[config.mk]
export PLATFORM = asap7
export DESIGN_NAME = mgt_01_divide_unit
export DESIGN_NICKNAME = d
export VERILOG_FILES = /design/src/rtl/mgt_01_divide_unit_pkg.sv /design/src/rtl/mgt_01_divide_unit.sv
export SDC_FILE = /design/constraint.sdc
export NUM_CORES = 1
export LEC_CHECK = 0
export ABC_AREA = 0
export BUFFER_PORTS_ARGS = -buffer_cell BUFx3_ASAP7_75t_R
export CAP_MARGIN = 20
export CORE_MARGIN = 1
export CORE_UTILIZATION = 55
export CORNER = WC
export DETAILED_ROUTE_END_ITERATION = 6
export PLACE_DENSITY_LB_ADDON = 0.05
export SLEW_MARGIN = 20
export SYNTH_ARGS = -nofsm -noshare
export SYNTH_HDL_FRONTEND = slang
export SYNTH_SLANG_ARGS = --single-unit
[constraint.sdc]
# times in ps, capacitances in fF
create_clock -name clk_i -period 1857 [get_ports clk_i]
set_input_delay 371.4 -clock clk_i [delete_from_list [all_inputs] [get_ports clk_i]]
set_output_delay 371.4 -clock clk_i [all_outputs]
set_load 2 [all_outputs]
[src/rtl/mgt_01_divide_unit_pkg.sv]
// mgt_01_divide_unit_pkg: shared enums for the RV32M divide unit
package mgt_01_divide_unit_pkg;
  typedef enum logic [1:0] {DIV_, DIVU_, REM_, REMU_} div_ops_e;
  typedef enum logic {FREE, BUSY} fu_state_e;
  typedef enum logic [1:0] {IDLE, DIVIDE, FIX} div_fsm_e;
endpackage

[src/rtl/mgt_01_divide_unit.sv]
// mgt_01_divide_unit: iterative radix-2 restoring divider for DIV/DIVU/REM/REMU
module mgt_01_divide_unit
  import mgt_01_divide_unit_pkg::*;
#(
  parameter int XLEN = 32
) (
  input  logic            clk_i,
  input  logic            rst_n_i,
  input  logic            clk_en_i,
  input  logic            flush_i,
  input  logic            valid_i,
  input  logic [XLEN-1:0] dividend_i,
  input  logic [XLEN-1:0] divisor_i,
  input  div_ops_e        operation_i,
  output logic [XLEN-1:0] result_o,
  output logic            valid_o,
  output fu_state_e       fu_state_o
);
  localparam int CW = $clog2(XLEN);
  div_fsm_e state;
  div_ops_e op;
  logic [CW-1:0] cnt;
  logic a_neg, b_neg, spec, sgn, zero, ovf;
  logic [XLEN-1:0] rem, quo, dvs, a_mag, b_mag, q_fix, r_fix, res_fix;
  logic [XLEN:0] part, trial;
  assign fu_state_o = state == IDLE ? FREE : BUSY;
  always_comb begin
    sgn = operation_i == DIV_ || operation_i == REM_;
    a_mag = sgn && dividend_i[XLEN-1] ? -dividend_i : dividend_i;
    b_mag = sgn && divisor_i[XLEN-1] ? -divisor_i : divisor_i;
    zero = divisor_i == '0;
    ovf = sgn && dividend_i == {1'b1, {(XLEN-1){1'b0}}} && &divisor_i;
    part = {rem, quo[XLEN-1]};
    trial = part - {1'b0, dvs};
    q_fix = (a_neg ^ b_neg) && !spec ? -quo : quo;
    r_fix = a_neg && !spec ? -rem : rem;
    res_fix = op == DIV_ || op == DIVU_ ? q_fix : r_fix;
  end
  always_ff @(posedge clk_i or negedge rst_n_i) begin
    if (!rst_n_i) begin
      state <= IDLE;
      op <= DIV_;
      cnt <= '0;
      a_neg <= 1'b0;
      b_neg <= 1'b0;
      spec <= 1'b0;
      rem <= '0;
      quo <= '0;
      dvs <= '0;
      result_o <= '0;
      valid_o <= 1'b0;
    end else if (clk_en_i) begin
      valid_o <= 1'b0;
      if (flush_i) state <= IDLE;
      else case (state)
        IDLE: if (valid_i) begin
          op <= operation_i;
          a_neg <= sgn && dividend_i[XLEN-1];
          b_neg <= sgn && divisor_i[XLEN-1];
          spec <= zero || ovf;
          dvs <= b_mag;
          cnt <= '0;
          quo <= zero ? '1 : ovf ? dividend_i : a_mag;
          rem <= zero ? dividend_i : '0;
          state <= zero || ovf ? FIX : DIVIDE;
        end
        DIVIDE: begin
          rem <= trial[XLEN] ? part[XLEN-1:0] : trial[XLEN-1:0];
          quo <= {quo[XLEN-2:0], !trial[XLEN]};
          cnt <= cnt + CW'(1);
          if (cnt == CW'(XLEN-1)) state <= FIX;
        end
        FIX: begin
          result_o <= res_fix;
          valid_o <= 1'b1;
          state <= IDLE;
        end
        default: state <= IDLE;
      endcase
    end
  end
endmodule

==> out/summary.txt, run 1 <==
SETUP PATH
--------------------------------------------------------------------------------
Worst setup path endpoint ......................................... quo[18]$_DFFE_PN0P_
Critical path start-end classification ............................ input pin to register
Setup slack of the worst register-to-register path ................      1038 ps
Launching instance or port of the critical path ................... divisor_i[0]
FF-to-FF Start .................................................... state[0]$_DFFE_PN0P_
CP max FO .........................................................           35
Arrival time at the worst endpoint ................................      1269 ps
Crit. End Element .................................................     register
Number of cell instances on the worst register-to-register path ...            6
Data required time at the worst endpoint ..........................      1936 ps
Worst R2R End ..................................................... quo[18]$_DFFE_PN0P_
Startpoint type of the worst setup path ...........................    input pin

FLOORPLANNING
--------------------------------------------------------------------------------
Die span in x ..................................................... 20.59 microns
Die area ..........................................................  423.8 sq um
Total core area ...................................................  340.1 sq um
Rows ..............................................................           68
Overall die height ................................................ 20.59 microns
Initial standard-cell utilization of the core .....................       55.88%
Ports .............................................................          105

GLOBAL ROUTING
--------------------------------------------------------------------------------
Wire length of the first global-routing pass ......................     6.545 mm
Global-route usage over all layers ................................       11.91%
Pin count of the biggest net entering global routing ..............           79
Total congestion overflow after global routing ....................            0
Number of global-route vias before repair .........................        12520

CLOCK TREE
--------------------------------------------------------------------------------
Deepest level of the CTS H-tree ...................................            4
Sinks on the clock net ............................................          140
Max Root-Sink Buffers .............................................            2
Number of CTS-inserted buffers ....................................           17
Worst-path clk slew ...............................................        23 ps
Number of instances resized during post-cts repair ................            0
Postcts setup bufs ................................................            0
Hold_buf cts ......................................................            0
Master cell of the clock root buffer .............................. BUFx4_ASAP7_75t_R
Clock tree from TritonCTS .........................................        built
Insertion delay to the later sink of the worst-skew pair ..........       126 ps

PLACEMENT
--------------------------------------------------------------------------------
Placed Cells incl. Taps ...........................................         1774
Final weighted congestion in routability-driven placement .........       0.6067
Post-placement worst setup slack ..................................     551.7 ps
Placed inst area ..................................................  203.1 sq um
Number of port buffers ............................................          104
Hpwl dp ...........................................................     3.275 mm

TIMING
--------------------------------------------------------------------------------
Worst hold slack ..................................................     82.74 ps
# setup viols final ...............................................            0
Period Utilization, post-route ....................................       64.12%
Worst clock skew ..................................................     9.045 ps
Minimum clock period after layout .................................      1191 ps
Setup repair after global routing missed its margin ...............           no
Final setup TNS ...................................................         0 ps
Transition at the pin with the smallest max-transition slack ......     245.5 ps
Worst slew slack as a fraction of its limit .......................       23.28%
Highest attainable clock frequency ................................    839.9 MHz
Setup slack of the critical path after layout .....................     666.3 ps
Total count of max-transition violations in the final report ......            0
Final hold violation count ........................................            0

ROUTE
--------------------------------------------------------------------------------
Routed length on M4 ...............................................  443 microns
Number of vias in the routed layout ...............................        14230
Wire length on M3 .................................................     2.044 mm
Detailed-router iteration count before antenna repair .............            4
Violation count after the first detailed-route iteration ..........          348
WL per Instance ................................................... 2.328 microns
Total Routed Length ...............................................     4.214 mm
Remaining DRCs ....................................................            0
Routed via count divided by cell count ............................        7.863
ANT nets after route ..............................................            0
Detailed-routing wirelength on M2 .................................     1.645 mm

PWR
--------------------------------------------------------------------------------
Pwr Density ....................................................... 2928 mW/mm^2
Peak supply drop ..................................................     854.1 uV
Total leakage power ...............................................      2136 nW
Overall Power .....................................................    0.6125 mW

FINISH
--------------------------------------------------------------------------------
Final cell count without fillers ..................................         1810
Diode insertion count for antenna repair ..........................            0
Share of layout cells above drive strength 1 ......................       38.65%
Number of fill cells in the layout ................................         1957
Final instance area ...............................................  209.2 sq um
Count of nets after finishing .....................................         1733
Core utilization of the finished layout ...........................       61.52%
Layout Area Growth over Synthesis .................................       10.11%

HOLD PATH
--------------------------------------------------------------------------------
Path class of the lowest-slack min-delay path ..................... register to register

SYNTH
--------------------------------------------------------------------------------
Yosys reg bits ....................................................          140
Number of instances in the synthesized netlist ....................         1481
Library cells used by synthesis ...................................           37
Summed instance area of the synthesized netlist ...................  190.0 sq um
Post-synthesis average cell area .................................. 0.1283 sq um
Share of synthesized flip-flops with an asynchronous set or reset .       100.0%
Share of the yosys chip area belonging to registers ...............       27.93%
Total of warnings raised by yosys .................................            1
Most used flip-flop cell after synthesis .......................... DFFASRHQNx1_ASAP7_75t_R

FLOW RUN
--------------------------------------------------------------------------------
# Max-Cap Violations ..............................................            0

OUTCOME
--------------------------------------------------------------------------------
Status ............................................................ finished, final reports clean

==> kinds of logic (layout without fill, tap and decap cells) <==
kind of cell               after synthesis  in the layout  share of synthesized area [%]
other                                    1            140                        0.02302
AOI/OAI and AO/OA                      486            486                          28.08
xor gates and xnor gates               183            183                          15.45
and+or+nand+nor                        436            436                          20.82
adders and majority gates               15             15                          1.074
buffers and inverters                  220            274                          6.622
DFF                                    140            140                          27.93
==> flip-flops by register name, summed over array words and instances, names as in the netlist <==
| register | count |
|---|---|
| valid_o | 1 |
| op | 1 |
| rem | 32 |
| state | 2 |
| b_neg | 1 |
| quo | 32 |
| spec | 1 |
| dvs | 32 |
| result_o | 32 |
| cnt | 5 |
| a_neg | 1 |
==> cell usage in the layout (no fill, tap or decap), types with 13 or more instances in the layout <==
cell type                instances
AO21x1_ASAP7_75t_R             144
XOR2x2_ASAP7_75t_R              35
XNOR2x2_ASAP7_75t_R            148
BUFx3_ASAP7_75t_R              103
NAND2x1_ASAP7_75t_R             99
AOI22x1_ASAP7_75t_R             19
AO221x1_ASAP7_75t_R             16
AO32x1_ASAP7_75t_R              22
AND4x1_ASAP7_75t_R              31
OA211x2_ASAP7_75t_R             63
OA21x2_ASAP7_75t_R             110
AND2x2_ASAP7_75t_R              93
MAJx2_ASAP7_75t_R               14
OAI21x1_ASAP7_75t_R             37
AOI21x1_ASAP7_75t_R             44
OR2x2_ASAP7_75t_R               23
AO22x1_ASAP7_75t_R              13
BUFx2_ASAP7_75t_R               13
BUFx10_ASAP7_75t_R              19
INVx1_ASAP7_75t_R              118
AND3x1_ASAP7_75t_R              80
TIEHIx1_ASAP7_75t_R            140
DFFASRHQNx1_ASAP7_75t_R        140
NOR2x1_ASAP7_75t_R              16
OR4x1_ASAP7_75t_R               19
OR3x1_ASAP7_75t_R               59
==> critical path, stage by stage <==
cell and delay, ps:
BUFx3_ASAP7_75t_R 32, OR5x1_ASAP7_75t_R 77, OR3x1_ASAP7_75t_R 65, OR3x1_ASAP7_75t_R 65, OR3x1_ASAP7_75t_R 62, OR4x1_ASAP7_75t_R 86
OR4x1_ASAP7_75t_R 63, BUFx2_ASAP7_75t_R 61, NOR2x2_ASAP7_75t_R 125, NOR2x2_ASAP7_75t_R 124, OA211x2_ASAP7_75t_R 102, AOI21x1_ASAP7_75t_R 20
==> where the power goes <==
part / internal, mW / leakage [nW] / switching (mW)
combinational: 0.215 / 1690 / 0.173
sequential: 0.111 / 348 / 0.0464
clock: 0.0359 / 95.1 / 0.0296
total: 0.361 / 2140 / 0.249
==> layout make-up <==
cell class                      instances  area, sq um  share of cell area (%)
Clock inverter                         12        1.268                  0.6063
Multi-Input combinational cell       1120        124.3                   59.42
Sequential cell                       140        53.07                   25.37
Clock buffer                           20        3.820                   1.826
Tie cell                              140        6.124                   2.927
Timing Repair Buffer                  123        11.43                   5.463
Inverter                              119        5.220                   2.495
Tap cell                              136        3.966                   1.895
==> worst min-delay path by stage <==
stage | start | end | slack (ps) | cells after the start
after floorplan | result_o[21]$_DFFE_PN0P_ | result_o[21]$_DFFE_PN0P_ | 79 | 1
after global placement | result_o[21]$_DFFE_PN0P_ | result_o[21]$_DFFE_PN0P_ | 82 | 1
after detailed placement | result_o[21]$_DFFE_PN0P_ | result_o[21]$_DFFE_PN0P_ | 83 | 1
after CTS | result_o[21]$_DFFE_PN0P_ | result_o[21]$_DFFE_PN0P_ | 83 | 1
after global routing | result_o[21]$_DFFE_PN0P_ | result_o[21]$_DFFE_PN0P_ | 86 | 1
final | result_o[21]$_DFFE_PN0P_ | result_o[21]$_DFFE_PN0P_ | 83 | 1
==> metal layers <==
metal	track usage [%]	share of wire [%]	vias up
M1	-	-	5417
M2	29.19	39	7914
M3	23.81	49	828
M4	2.932	11	73
M5	2.059	1.9	0
M6	0	0	0
M7	0	0	-
==> Yosys cell counts, types with 31 or more instances <==
master,count,area share [%]
OR3x1_ASAP7_75t_R,59,2.7
OAI21x1_ASAP7_75t_R,37,2.3
OA211x2_ASAP7_75t_R,63,3.9
OA21x2_ASAP7_75t_R,110,5.9
AOI21x1_ASAP7_75t_R,44,2.7
BUFx2_ASAP7_75t_R,100,3.8
AO21x1_ASAP7_75t_R,144,6.6
DFFASRHQNx1_ASAP7_75t_R,140,28
INVx1_ASAP7_75t_R,119,2.7
AND4x1_ASAP7_75t_R,31,1.7
AND2x2_ASAP7_75t_R,93,4.3
XNOR2x2_ASAP7_75t_R,148,12
NAND2x1_ASAP7_75t_R,99,4.6
AND3x1_ASAP7_75t_R,80,3.7
XOR2x2_ASAP7_75t_R,35,3.0
(Power assumes the default switching activity.)
==> inputs of run 2 (changes only) <==
clock period = 1220 ps   (was 1857 ps; I/O delays follow)
==> run 2 against run 1 <==
Cell count shrank 0.11%. Global-route usage rose by 0.062 points. Sequential share of layout area increased by 0.099 points.
==> out/summary.txt, run 2 (synthesis results as in run 1) <==
TIMING
---------------------------------------------------------------------------
Worst slew slack as a fraction of its limit ..................       23.67%
Minimum clock period after layout ............................     871.4 ps
# setup viols final ..........................................            0
Final setup TNS ..............................................         0 ps
Transition at the pin with the smallest max-transition slack .     244.3 ps
Total count of max-transition violations in the final report .            0
Setup repair after global routing missed its margin ..........           no
Final hold violation count ...................................            0
Period Utilization, post-route ...............................       71.43%
Highest attainable clock frequency ...........................     1148 MHz
Worst clock skew .............................................     9.001 ps

FINISH
---------------------------------------------------------------------------
Layout Area Growth over Synthesis ............................       9.676%
Number of fill cells in the layout ...........................         1946
Highest-count cells in the layout ignoring fill and taps ..... 148 x XNOR2x2_ASAP7_75t_R, 144 x AO21x1_ASAP7_75t_R, 140 x DFFASRHQNx1_ASAP7_75t_R, 140 x TIEHIx1_ASAP7_75t_R, 118 x INVx1_ASAP7_75t_R
Most common cell after layout, fill and taps aside ........... XNOR2x2_ASAP7_75t_R
Count of nets after finishing ................................         1731
Area used by multi-input combinational logic .................  124.3 sq um
Diode insertion count for antenna repair .....................            0
Share of layout cells above drive strength 1 .................       38.58%
Final cell count without fillers .............................         1808
Area used by sequential logic in the layout ..................  53.07 sq um

FLOORPLANNING
---------------------------------------------------------------------------
Die area .....................................................  423.8 sq um
Initial standard-cell utilization of the core ................       55.88%
Overall die height ........................................... 20.59 microns
Total core area ..............................................  340.1 sq um
Rows .........................................................           68
Ports ........................................................          105
Die span in x ................................................ 20.59 microns

PLACEMENT
---------------------------------------------------------------------------
Final weighted congestion in routability-driven placement ....       0.5963
Placed Cells incl. Taps ......................................         1774
Hpwl dp ......................................................     3.310 mm
Number of port buffers .......................................          104

GLOBAL ROUTING
---------------------------------------------------------------------------
Wire length of the first global-routing pass .................     6.553 mm
Pin count of the biggest net entering global routing .........           77
Total congestion overflow after global routing ...............            0
Global-route usage over all layers ...........................       11.97%
Number of global-route vias before repair ....................        12320

ROUTE
---------------------------------------------------------------------------
Highest routed metal layer ...................................           M5
Routed length on M4 ..........................................  420 microns
Wire length on M3 ............................................     2.040 mm
Remaining DRCs ...............................................            0
Violation count after the first detailed-route iteration .....          430
ANT nets after route .........................................            0
Detailed-router iteration count before antenna repair ........            4
Number of vias in the routed layout ..........................        14450
Detailed-routing wirelength on M2 ............................     1.705 mm
WL per Instance .............................................. 2.359 microns
Total Routed Length ..........................................     4.265 mm
Routed via count divided by cell count .......................        7.991

SETUP PATH
---------------------------------------------------------------------------
Critical path's top delay family ............................. simple AND/OR/NAND/NOR gates
Worst path bufs/invs .........................................            2
Startpoint type of the worst setup path ......................    input pin
Cell with the most instances on the worst path ............... OR3x1_ASAP7_75t_R
Slowest stage delay, CP ......................................        89 ps
Critical path start-end classification ....................... input pin to register
Data required time at the worst endpoint .....................      1305 ps
Crit. End Element ............................................     register
CP max FO ....................................................           34
Slowest cell on the critical path ............................ BUFx3_ASAP7_75t_R
Cell chain of the critical path .............................. BUFx3 -> OR5x1 -> OR3x1 -> OR3x1 -> OR3x1 -> OR4x1 -> OR4x1 -> NOR2x2 -> BUFx3 -> AO21x1 -> OA21x2 -> OA21x2
Arrival time at the worst endpoint ...........................       956 ps

CLOCK TREE
---------------------------------------------------------------------------
Number of CTS-inserted buffers ...............................           17
Master cell of the clock root buffer ......................... BUFx4_ASAP7_75t_R
Deepest level of the CTS H-tree ..............................            4
Worst-path clk slew ..........................................        24 ps
Number of instances resized during post-cts repair ...........            0
Insertion delay to the later sink of the worst-skew pair .....       127 ps
Postcts setup bufs ...........................................            0
Sinks on the clock net .......................................          140
Clock tree from TritonCTS ....................................        built
Hold_buf cts .................................................            0
Max Root-Sink Buffers ........................................            2

PWR
---------------------------------------------------------------------------
Pwr Density .................................................. 4474 mW/mm^2
Total leakage power ..........................................      2125 nW
Net switching power ..........................................    0.3815 mW
Relative contribution of combinational cells to total power ..        63.5%
Switch share .................................................       40.91%
Portion of total power attributed to the clock network .......        10.7%
Internal power consumption ...................................    0.5488 mW
Sequential share of power ....................................        25.7%
Peak supply drop .............................................      1437 uV

FLOW RUN
---------------------------------------------------------------------------
# Max-Cap Violations .........................................            0

OUTCOME
---------------------------------------------------------------------------
Status ....................................................... finished, final reports clean

HOLD PATH
---------------------------------------------------------------------------
Path class of the lowest-slack min-delay path ................ register to register

## run 2: through the flow
step / instance area, sq um / hold slack, ps / power, mW / util, % / setup WS [ps]
floorplan: 196.1 / 79.04 / 0.7543 / - / 336.4
global placement: 203.1 / 82.27 / 0.8243 / 59.73 / 242.0
detailed placement: 203.1 / 83.15 / 0.8294 / 59.73 / 236.4
CTS: 208.0 / 83.05 / 0.9290 / 61.16 / 359.1
global route: 208.4 / 84.46 / 0.9655 / 61.28 / 348.4
finish: 208.4 / 82.10 / 0.9324 / 61.28 / 348.6
## run 2: power by group through the flow
stage / Sequential (mW) / Combinational (mW) / Clock [mW]
after floorplan: 0.209 / 0.546 / 0
after global placement: 0.240 / 0.584 / 0
after detailed placement: 0.241 / 0.588 / 0
after CTS: 0.239 / 0.589 / 0.101
after global routing: 0.244 / 0.617 / 0.104
final: 0.240 / 0.593 / 0.100
## run 2: per-layer routing
layer	track usage (%)	up-vias
M3	23.26	868
M4	2.231	72
M1	-	5413
M7	0	-
M6	0	0
M2	30.31	8095
M5	2.686	0
## run 2: worst reg2reg max path, stage delays in order (launching register included)
cell,delay (ps)
DFFASRHQNx1_ASAP7_75t_R,107
INVx1_ASAP7_75t_R,34
AND2x2_ASAP7_75t_R,40
FAx1_ASAP7_75t_R,36
MAJx2_ASAP7_75t_R,59
OA21x2_ASAP7_75t_R,41
AO21x1_ASAP7_75t_R,48
AOI211x1_ASAP7_75t_R,56
OA31x2_ASAP7_75t_R,68
XNOR2x2_ASAP7_75t_R,114
OR3x1_ASAP7_75t_R,84
AO32x1_ASAP7_75t_R,47
OA21x2_ASAP7_75t_R,39
## run 2: final timing paths
check / from / to / slack (ps) / cells past startpoint
worst max-delay path: divisor_i[0] / rem[13]$_DFFE_PN0P_ / 349 / 12
worst min-delay path: result_o[21]$_DFFE_PN0P_ / result_o[21]$_DFFE_PN0P_ / 82 / 1
worst max register to register: dvs[0]$_DFFE_PN0P_ / rem[10]$_DFFE_PN0P_ / 436 / 12
worst min register to register: result_o[21]$_DFFE_PN0P_ / result_o[21]$_DFFE_PN0P_ / 82 / 1
max in group asynchronous: rst_n_i / quo[25]$_DFFE_PN0P_ / 871 / 2
min in group asynchronous: rst_n_i / dvs[1]$_DFFE_PN0P_ / 136 / 1
## run 2: final cells by class
| cell class | count | share of cell area, % |
|---|---|---|
| Clock buffer | 19 | 1.798 |
| Clock inverter | 13 | 0.5317 |
| Inverter | 119 | 2.505 |
| Multi-Input combinational cell | 1120 | 59.65 |
| Sequential cell | 140 | 25.47 |
| Tap cell | 136 | 1.903 |
| Tie cell | 140 | 2.938 |
| Timing Repair Buffer | 121 | 5.205 |
